[src/rtl/ex_stage_pkg.sv]
// Shared widths, ALU op/class codes and divider state encoding for the MIPS execute stage.
package ex_stage_pkg;

    localparam int REG_W    = 32;
    localparam int ALUOP_W  = 8;
    localparam int ALUSEL_W = 3;

    localparam logic [ALUOP_W-1:0] EXE_NOP_OP   = 8'b0000_0000;
    localparam logic [ALUOP_W-1:0] EXE_AND_OP   = 8'b0010_0100;
    localparam logic [ALUOP_W-1:0] EXE_OR_OP    = 8'b0010_0101;
    localparam logic [ALUOP_W-1:0] EXE_XOR_OP   = 8'b0010_0110;
    localparam logic [ALUOP_W-1:0] EXE_NOR_OP   = 8'b0010_0111;
    localparam logic [ALUOP_W-1:0] EXE_LUI_OP   = 8'b0101_1100;
    localparam logic [ALUOP_W-1:0] EXE_SLL_OP   = 8'b0111_1100;
    localparam logic [ALUOP_W-1:0] EXE_SRL_OP   = 8'b0000_0010;
    localparam logic [ALUOP_W-1:0] EXE_SRA_OP   = 8'b0000_0011;
    localparam logic [ALUOP_W-1:0] EXE_SLT_OP   = 8'b0010_1010;
    localparam logic [ALUOP_W-1:0] EXE_SLTU_OP  = 8'b0010_1011;
    localparam logic [ALUOP_W-1:0] EXE_ADD_OP   = 8'b0010_0000;
    localparam logic [ALUOP_W-1:0] EXE_ADDU_OP  = 8'b0010_0001;
    localparam logic [ALUOP_W-1:0] EXE_SUB_OP   = 8'b0010_0010;
    localparam logic [ALUOP_W-1:0] EXE_SUBU_OP  = 8'b0010_0011;
    localparam logic [ALUOP_W-1:0] EXE_ADDI_OP  = 8'b0101_0101;
    localparam logic [ALUOP_W-1:0] EXE_ADDIU_OP = 8'b0101_0110;
    localparam logic [ALUOP_W-1:0] EXE_MULT_OP  = 8'b0001_1000;
    localparam logic [ALUOP_W-1:0] EXE_MULTU_OP = 8'b0001_1001;
    localparam logic [ALUOP_W-1:0] EXE_DIV_OP   = 8'b0001_1010;
    localparam logic [ALUOP_W-1:0] EXE_DIVU_OP  = 8'b0001_1011;
    localparam logic [ALUOP_W-1:0] EXE_MFHI_OP  = 8'b0001_0000;
    localparam logic [ALUOP_W-1:0] EXE_MTHI_OP  = 8'b0001_0001;
    localparam logic [ALUOP_W-1:0] EXE_MFLO_OP  = 8'b0001_0010;
    localparam logic [ALUOP_W-1:0] EXE_MTLO_OP  = 8'b0001_0011;

    localparam logic [ALUSEL_W-1:0] EXE_RES_NOP         = 3'b000;
    localparam logic [ALUSEL_W-1:0] EXE_RES_LOGIC       = 3'b001;
    localparam logic [ALUSEL_W-1:0] EXE_RES_SHIFT       = 3'b010;
    localparam logic [ALUSEL_W-1:0] EXE_RES_MOVE        = 3'b011;
    localparam logic [ALUSEL_W-1:0] EXE_RES_ARITH       = 3'b100;
    localparam logic [ALUSEL_W-1:0] EXE_RES_JUMP_BRANCH = 3'b110;

    typedef enum logic [1:0] {
        DIV_IDLE = 2'b00,
        DIV_BUSY = 2'b01,
        DIV_DONE = 2'b10
    } div_state_t;

    function automatic logic [REG_W-1:0] neg_if(input logic neg, input logic [REG_W-1:0] v);
        return neg ? (~v + 32'd1) : v;
    endfunction

endpackage

[src/rtl/ex_stage_div.sv]
// Iterative restoring divider: one quotient bit per cycle, busy (stall) while latching and iterating,
// done pulses for one cycle with sign-corrected results; abort returns to IDLE without a result.
module div_iter
    import ex_stage_pkg::*;
#(
    parameter int DIV_ITERS = 32
) (
    input  logic             clk,
    input  logic             rst,
    input  logic             start,
    input  logic             abort,
    input  logic             is_signed,
    input  logic [REG_W-1:0] dividend,
    input  logic [REG_W-1:0] divisor,
    output logic             busy,
    output logic             done,
    output logic [REG_W-1:0] quotient,
    output logic [REG_W-1:0] remainder
);

    localparam int CNT_W = $clog2(DIV_ITERS);
    localparam logic [CNT_W-1:0] LAST = CNT_W'(DIV_ITERS - 1);

    div_state_t       state, state_nxt;
    logic [CNT_W-1:0] cnt;
    logic [REG_W-1:0] quo, rem, dvs;
    logic             neg_q, neg_r;
    logic [REG_W:0]   partial, diff;

    assign partial = {rem, quo[REG_W-1]};
    assign diff    = partial - {1'b0, dvs};

    always_comb begin
        state_nxt = state;
        busy      = 1'b0;
        done      = 1'b0;
        if (abort) begin
            state_nxt = DIV_IDLE;
        end else begin
            case (state)
                DIV_IDLE: begin
                    if (start) begin
                        busy      = 1'b1;
                        state_nxt = (divisor == '0) ? DIV_DONE : DIV_BUSY;
                    end
                end
                DIV_BUSY: begin
                    busy = 1'b1;
                    if (cnt == LAST) begin
                        state_nxt = DIV_DONE;
                    end
                end
                DIV_DONE: begin
                    done      = 1'b1;
                    state_nxt = DIV_IDLE;
                end
                default: state_nxt = DIV_IDLE;
            endcase
        end
    end

    always_ff @(posedge clk or negedge rst) begin
        if (!rst) begin
            state <= DIV_IDLE;
        end else begin
            state <= state_nxt;
        end
    end

    // Divide-by-zero preloads the architectural result and clears the sign flags so fix-up is a no-op.
    always_ff @(posedge clk or negedge rst) begin
        if (!rst) begin
            cnt   <= '0;
            quo   <= '0;
            rem   <= '0;
            dvs   <= '0;
            neg_q <= 1'b0;
            neg_r <= 1'b0;
        end else if (!abort) begin
            if (state == DIV_IDLE && start) begin
                cnt <= '0;
                if (divisor == '0) begin
                    quo   <= '1;
                    rem   <= dividend;
                    dvs   <= '0;
                    neg_q <= 1'b0;
                    neg_r <= 1'b0;
                end else begin
                    quo   <= neg_if(is_signed & dividend[REG_W-1], dividend);
                    rem   <= '0;
                    dvs   <= neg_if(is_signed & divisor[REG_W-1], divisor);
                    neg_q <= is_signed & (dividend[REG_W-1] ^ divisor[REG_W-1]);
                    neg_r <= is_signed & dividend[REG_W-1];
                end
            end else if (state == DIV_BUSY) begin
                cnt <= cnt + CNT_W'(1);
                if (!diff[REG_W]) begin
                    rem <= diff[REG_W-1:0];
                    quo <= {quo[REG_W-2:0], 1'b1};
                end else begin
                    rem <= partial[REG_W-1:0];
                    quo <= {quo[REG_W-2:0], 1'b0};
                end
            end
        end
    end

    assign quotient  = neg_if(neg_q, quo);
    assign remainder = neg_if(neg_r, rem);

endmodule

[src/rtl/ex_stage.sv]
// MIPS execute stage: combinational ALU result, HI/LO updated at the clock edge, DIV/DIVU stalls upstream 33 cycles via stallreq_o.
// EX_OVF_TRAP_EN adds ovf_o and suppresses the register write on ADD/ADDI/SUB signed overflow.
module ex_stage
    import ex_stage_pkg::*;
#(
    parameter int DIV_ITERS = 32
) (
    input  logic                clk,
    input  logic                rst,
    input  logic [ALUOP_W-1:0]  aluop_i,
    input  logic [ALUSEL_W-1:0] alusel_i,
    input  logic [REG_W-1:0]    reg1_i,
    input  logic [REG_W-1:0]    reg2_i,
    input  logic [4:0]          wd_i,
    input  logic                wreg_i,
    input  logic [REG_W-1:0]    return_addr_i,
    input  logic [REG_W-1:0]    inst_i,
    input  logic [REG_W-1:0]    pc_i,
    input  logic                flush_i,
    output logic [4:0]          wd_o,
    output logic                wreg_o,
    output logic [REG_W-1:0]    wdata_o,
    output logic [REG_W-1:0]    inst_o,
    output logic [REG_W-1:0]    pc_o,
    output logic                stallreq_o,
`ifdef EX_OVF_TRAP_EN
    output logic                ovf_o,
`endif
    output logic [REG_W-1:0]    hi_o,
    output logic [REG_W-1:0]    lo_o
);

    logic [REG_W-1:0]   hi, lo;
    logic [REG_W-1:0]   logic_res, shift_res, arith_res, move_res;
    logic [REG_W-1:0]   b_eff, sum;
    logic               is_sub, mul_signed;
    logic [2*REG_W-1:0] mul_a, mul_b, product;
    logic               div_start, div_signed, div_done;
    logic [REG_W-1:0]   div_quo, div_rem;
    logic [4:0]         shamt;

    assign is_sub  = (aluop_i == EXE_SUB_OP) || (aluop_i == EXE_SUBU_OP);
    assign b_eff   = is_sub ? (~reg2_i + 32'd1) : reg2_i;
    assign sum     = reg1_i + b_eff;
    assign shamt   = reg1_i[4:0];

    assign mul_signed = (aluop_i == EXE_MULT_OP);
    assign mul_a      = {{REG_W{mul_signed & reg1_i[REG_W-1]}}, reg1_i};
    assign mul_b      = {{REG_W{mul_signed & reg2_i[REG_W-1]}}, reg2_i};
    assign product    = mul_a * mul_b;

    assign div_start  = (aluop_i == EXE_DIV_OP) || (aluop_i == EXE_DIVU_OP);
    assign div_signed = (aluop_i == EXE_DIV_OP);

    div_iter #(
        .DIV_ITERS (DIV_ITERS)
    ) u_div (
        .clk       (clk),
        .rst       (rst),
        .start     (div_start),
        .abort     (flush_i),
        .is_signed (div_signed),
        .dividend  (reg1_i),
        .divisor   (reg2_i),
        .busy      (stallreq_o),
        .done      (div_done),
        .quotient  (div_quo),
        .remainder (div_rem)
    );

    always_comb begin
        logic_res = '0;
        case (aluop_i)
            EXE_OR_OP:  logic_res = reg1_i | reg2_i;
            EXE_AND_OP: logic_res = reg1_i & reg2_i;
            EXE_XOR_OP: logic_res = reg1_i ^ reg2_i;
            EXE_NOR_OP: logic_res = ~(reg1_i | reg2_i);
            EXE_LUI_OP: logic_res = {reg2_i[15:0], 16'h0000};
            default:    logic_res = '0;
        endcase
    end

    always_comb begin
        shift_res = '0;
        case (aluop_i)
            EXE_SLL_OP: shift_res = reg2_i << shamt;
            EXE_SRL_OP: shift_res = reg2_i >> shamt;
            EXE_SRA_OP: shift_res = $unsigned($signed(reg2_i) >>> shamt);
            default:    shift_res = '0;
        endcase
    end

    always_comb begin
        arith_res = '0;
        case (aluop_i)
            EXE_SLT_OP:  arith_res = {31'b0, $signed(reg1_i) < $signed(reg2_i)};
            EXE_SLTU_OP: arith_res = {31'b0, reg1_i < reg2_i};
            EXE_ADD_OP, EXE_ADDU_OP, EXE_ADDI_OP, EXE_ADDIU_OP,
            EXE_SUB_OP, EXE_SUBU_OP: arith_res = sum;
            default:     arith_res = '0;
        endcase
    end

    always_comb begin
        move_res = '0;
        case (aluop_i)
            EXE_MFHI_OP: move_res = hi;
            EXE_MFLO_OP: move_res = lo;
            default:     move_res = '0;
        endcase
    end

    always_comb begin
        wdata_o = '0;
        case (alusel_i)
            EXE_RES_LOGIC:       wdata_o = logic_res;
            EXE_RES_SHIFT:       wdata_o = shift_res;
            EXE_RES_ARITH:       wdata_o = arith_res;
            EXE_RES_MOVE:        wdata_o = move_res;
            EXE_RES_JUMP_BRANCH: wdata_o = return_addr_i;
            default:             wdata_o = '0;
        endcase
    end

    // Writes land at the end of the cycle, so a following MFHI/MFLO reads the register directly.
    always_ff @(posedge clk or negedge rst) begin
        if (!rst) begin
            hi <= '0;
            lo <= '0;
        end else if (div_done) begin
            hi <= div_rem;
            lo <= div_quo;
        end else begin
            case (aluop_i)
                EXE_MULT_OP, EXE_MULTU_OP: begin
                    hi <= product[2*REG_W-1:REG_W];
                    lo <= product[REG_W-1:0];
                end
                EXE_MTHI_OP: hi <= reg1_i;
                EXE_MTLO_OP: lo <= reg1_i;
                default: ;
            endcase
        end
    end

`ifdef EX_OVF_TRAP_EN
    logic ovf_raw, trap_op;
    // Subtraction overflows when operand signs differ; addition when they match; either way the sum sign flips.
    assign ovf_raw = is_sub ? ((reg1_i[REG_W-1] != reg2_i[REG_W-1]) && (sum[REG_W-1] != reg1_i[REG_W-1]))
                            : ((reg1_i[REG_W-1] == reg2_i[REG_W-1]) && (sum[REG_W-1] != reg1_i[REG_W-1]));
    assign trap_op = (aluop_i == EXE_ADD_OP) || (aluop_i == EXE_ADDI_OP) || (aluop_i == EXE_SUB_OP);
    assign ovf_o   = trap_op & ovf_raw;
    assign wreg_o  = wreg_i & ~ovf_o;
`else
    assign wreg_o  = wreg_i;
`endif

    assign wd_o   = wd_i;
    assign inst_o = inst_i;
    assign pc_o   = pc_i;
    assign hi_o   = hi;
    assign lo_o   = lo;

endmodule
[config.mk]
export PLATFORM = ihp-sg13g2
export DESIGN_NAME = ex_stage
export DESIGN_NICKNAME = d
export VERILOG_FILES = /design/src/rtl/ex_stage_pkg.sv /design/src/rtl/ex_stage_div.sv /design/src/rtl/ex_stage.sv
export SDC_FILE = /design/constraint.sdc
export NUM_CORES = 2
export LEC_CHECK = 0
export ABC_AREA = 1
export BUFFER_PORTS_ARGS = -buffer_cell sg13g2_buf_2
export CAP_MARGIN = 10
export CORE_MARGIN = 24
export CORE_UTILIZATION = 50
export DETAILED_ROUTE_END_ITERATION = 12
export PLACE_DENSITY = 0.66
export RECOVER_POWER = 25
export SLEW_MARGIN = 20
export SYNTH_ARGS = -nofsm -noshare
export SYNTH_HDL_FRONTEND = slang
export SYNTH_SLANG_ARGS = --single-unit
export TNS_END_PERCENT = 30
[constraint.sdc]
create_clock -name clk -period 13.4 [get_ports clk]
set_input_delay 1.34 -clock clk [delete_from_list [all_inputs] [get_ports clk]]
set_output_delay 1.34 -clock clk [all_outputs]
set_load 0.02 [all_outputs]
==> reports/qor.yml <==
outcome: "complete, but fails checks"
violations: "max-fanout violations"
min_period_over_period: 0.5837
cp_common_cell: "nand3_1"
nWellTaps: 0
min_period_ns: 7.822
path_clk_slew_ns: 0.02
drv_fanout: 1
required_ns: 12.06
synth-seq-cells: 169
pin_count: 347
clockRootBuffer: "buf_16"
synthesis.nets: 11540
ys_types: 41
cp_max_fo: 4
ys_warn_count: 1
grt_max_degree: 17
avgRoutedWirePerCell_um: 29.97
reg2reg_depth: 50
tns_ns: 0
tritoncts: "done"
grt-busiest-layer: "Metal2"
gp_congestion: 0.6562
use_metal3: 0.2654
finClkSkew_ns: 0.008586
grtUsagemetal4: 0.02144
first_pass_iters: 5
drt_wl_total_um: 346000
grt_overflow: 0
crit_type: "in2out"
critPathSlowestCell: "nor2_1"
pre_cts_slack_ns: 5.726
area_growth_pct: 0.8507
place_hpwl_um: 300000
grt_pass1_wl_um: 502500
nets: 11720
finalMaxSlewViolations: 0
clockBufferDepth: 3
dieArea_mm2: 0.2802
antenna_found_initial: 8
start_util: 0.5056
die_w_um: 529.3
final.setup.worst_slack_ns: 5.578
regToRegStartpoint: "u_div.rem[0]"
track_usage: 0.1536
synth.yosys.seq_area_share: 0.07148
cap_violations: 0
critPathArrivalTime_ns: 6.48
grt_use_metal2: 0.3262
startpoint_type: "input port"
die_h_um: 529.3
rsz0062_at_grt: "no"
drt_iter0_drc: 5758
num_rows: 126
endpoint: "wdata_o[31]"
clock_sinks: 169
slew_headroom: 0.6727
grt_pass1_vias: 69110
clk_latency_ns: 0.29
crit_path_start: "aluop_i[4]"
syn-cell-area_mm2: 0.1158
nFillCells: 14680
drc_errors: 0
syn_avg_cell_area_um2: 10.20
cts_made_buffers: 49
cts_resized: 0
postRouteAntennaNets: 0
worstReg2RegEnd: "u_div.rem[23]"
port_buffers: 206
hold_viol_final: 0
setup_viol: 0
layout-drive-gt1-share: 0.03924
via_count: 73530
hp-class: "reg2reg"
worst_pin_slew_ns: 0.8206
r2r_setup_slack_ns: 6.94
viasPerCell: 6.369
synth_flop_cell: "dfrbpq_1"
core_area_mm2: 0.2291
synth_cells: 11360
cp_slowest_stage_delay_ns: 0.29
endpoint_kind: "primary output"
fmax_mhz: 127.9
cts_setup_buffers: 0
postCtsHoldBufs: 0
h-tree-depth: 5
## how the worst min path moves through the flow
stage / start / end / depth (start not counted) / slack, ns
finish: u_div.cnt[2] / u_div.cnt[2] / 2 / 0.30
floorplan: u_div.cnt[2] / u_div.cnt[2] / 2 / 0.28
global route: u_div.dvs[5] / u_div.dvs[5] / 2 / 0.33
CTS: u_div.cnt[2] / u_div.cnt[2] / 2 / 0.30
detailed placement: u_div.cnt[2] / u_div.cnt[2] / 2 / 0.29
global placement: u_div.cnt[2] / u_div.cnt[2] / 2 / 0.29
## flip-flops by register name (all words and copies together), names as in the netlist, 2 cells and up
| register | count |
|---|---|
| u_div.state | 2 |
| hi_o | 32 |
| u_div.dvs | 32 |
| lo_o | 32 |
| u_div.quo | 32 |
| u_div.rem | 32 |
| u_div.cnt | 5 |
## placed cells by master, fill, tap and decap left out, types with 35 or more instances in the layout
| master | count |
|---|---|
| a221oi_1 | 44 |
| inv_1 | 1172 |
| o21ai_1 | 737 |
| nand4_1 | 42 |
| buf_1 | 728 |
| nand2_2 | 167 |
| a22oi_1 | 270 |
| nor3_1 | 79 |
| nor2b_1 | 219 |
| a21oi_1 | 966 |
| nand3_1 | 345 |
| a21o_1 | 280 |
| xnor2_1 | 951 |
| nand2_1 | 2020 |
| xor2_1 | 1233 |
| nor2_1 | 1038 |
| nand2b_1 | 355 |
| dfrbpq_1 | 169 |
| or2_1 | 35 |
| buf_16 | 49 |
| and2_1 | 324 |
| buf_2 | 141 |
## synthesized netlist by cell type (35+ instances only)
library cell	count	area share
nand2_1	2020	0.13
xor2_1	1233	0.15
inv_1	1163	0.055
nor2_1	1038	0.065
a21oi_1	966	0.076
xnor2_1	951	0.12
o21ai_1	737	0.058
buf_1	407	0.026
nand2b_1	355	0.028
nand3_1	345	0.027
and2_1	324	0.025
a21o_1	280	0.031
a22oi_1	270	0.025
nor2b_1	219	0.017
dfrbpq_1	169	0.071
nand2_2	167	0.016
buf_2	158	0.012
buf_4	106	0.013
nor3_1	79	0.0062
buf_8	57	0.012
a221oi_1	44	0.0055
nand4_1	42	0.0039
or2_1	35	0.0027
## metrics by stage
stage | cells | area [um^2] | util | hold WS [ns]
final | 11550 | 116800 | 0.5099 | 0.3037
after floorplan | 11360 | 115800 | - | 0.2754
after global placement | 11490 | 114600 | 0.5005 | 0.2861
after detailed placement | 11490 | 114600 | 0.5005 | 0.2944
after CTS | 11540 | 116900 | 0.5104 | 0.3031
after global routing | 11550 | 116800 | 0.5099 | 0.3313
## routing by layer
| metal | vias up | wire, um | share of wire |
|---|---|---|---|
| Metal1 | 36180 | - | - |
| Metal2 | 33340 | 144300 | 0.42 |
| Metal3 | 3688 | 161300 | 0.47 |
| Metal4 | 327 | 34040 | 0.098 |
| Metal5 | - | 6352 | 0.018 |
## critical path, delay by kind of cell
kind	cells	cell delay, ns
AND/OR/NAND/NOR	40	3.84
AO/OA/AOI/OAI	7	0.87
buffers and inverters	3	0.26
XOR/XNOR	1	0.13
## kinds of logic after synthesis
group / after synthesis / share of synthesized area
compound gates: 2308 / 0.1963
buf+inv: 1934 / 0.1247
mux: 29 / 0.004543
simple gates: 4733 / 0.3292
xor+xnor: 2184 / 0.2737
flops: 169 / 0.07148
## layout make-up
type / instances / area [um^2] / area share
multi-input combinational: 9254 / 93100 / 0.7970
inverter: 1193 / 6588 / 0.05640
timing repair buffer: 869 / 6563 / 0.05618
clock buffer: 49 / 2223 / 0.01903
sequential: 169 / 8279 / 0.07087
antenna: 2 / 10.89 / 0.00009320
clock inverter: 9 / 48.99 / 0.0004194
Power is not shown: default switching activity piles up to over one toggle a cycle in this logic, so the estimate is an artifact.
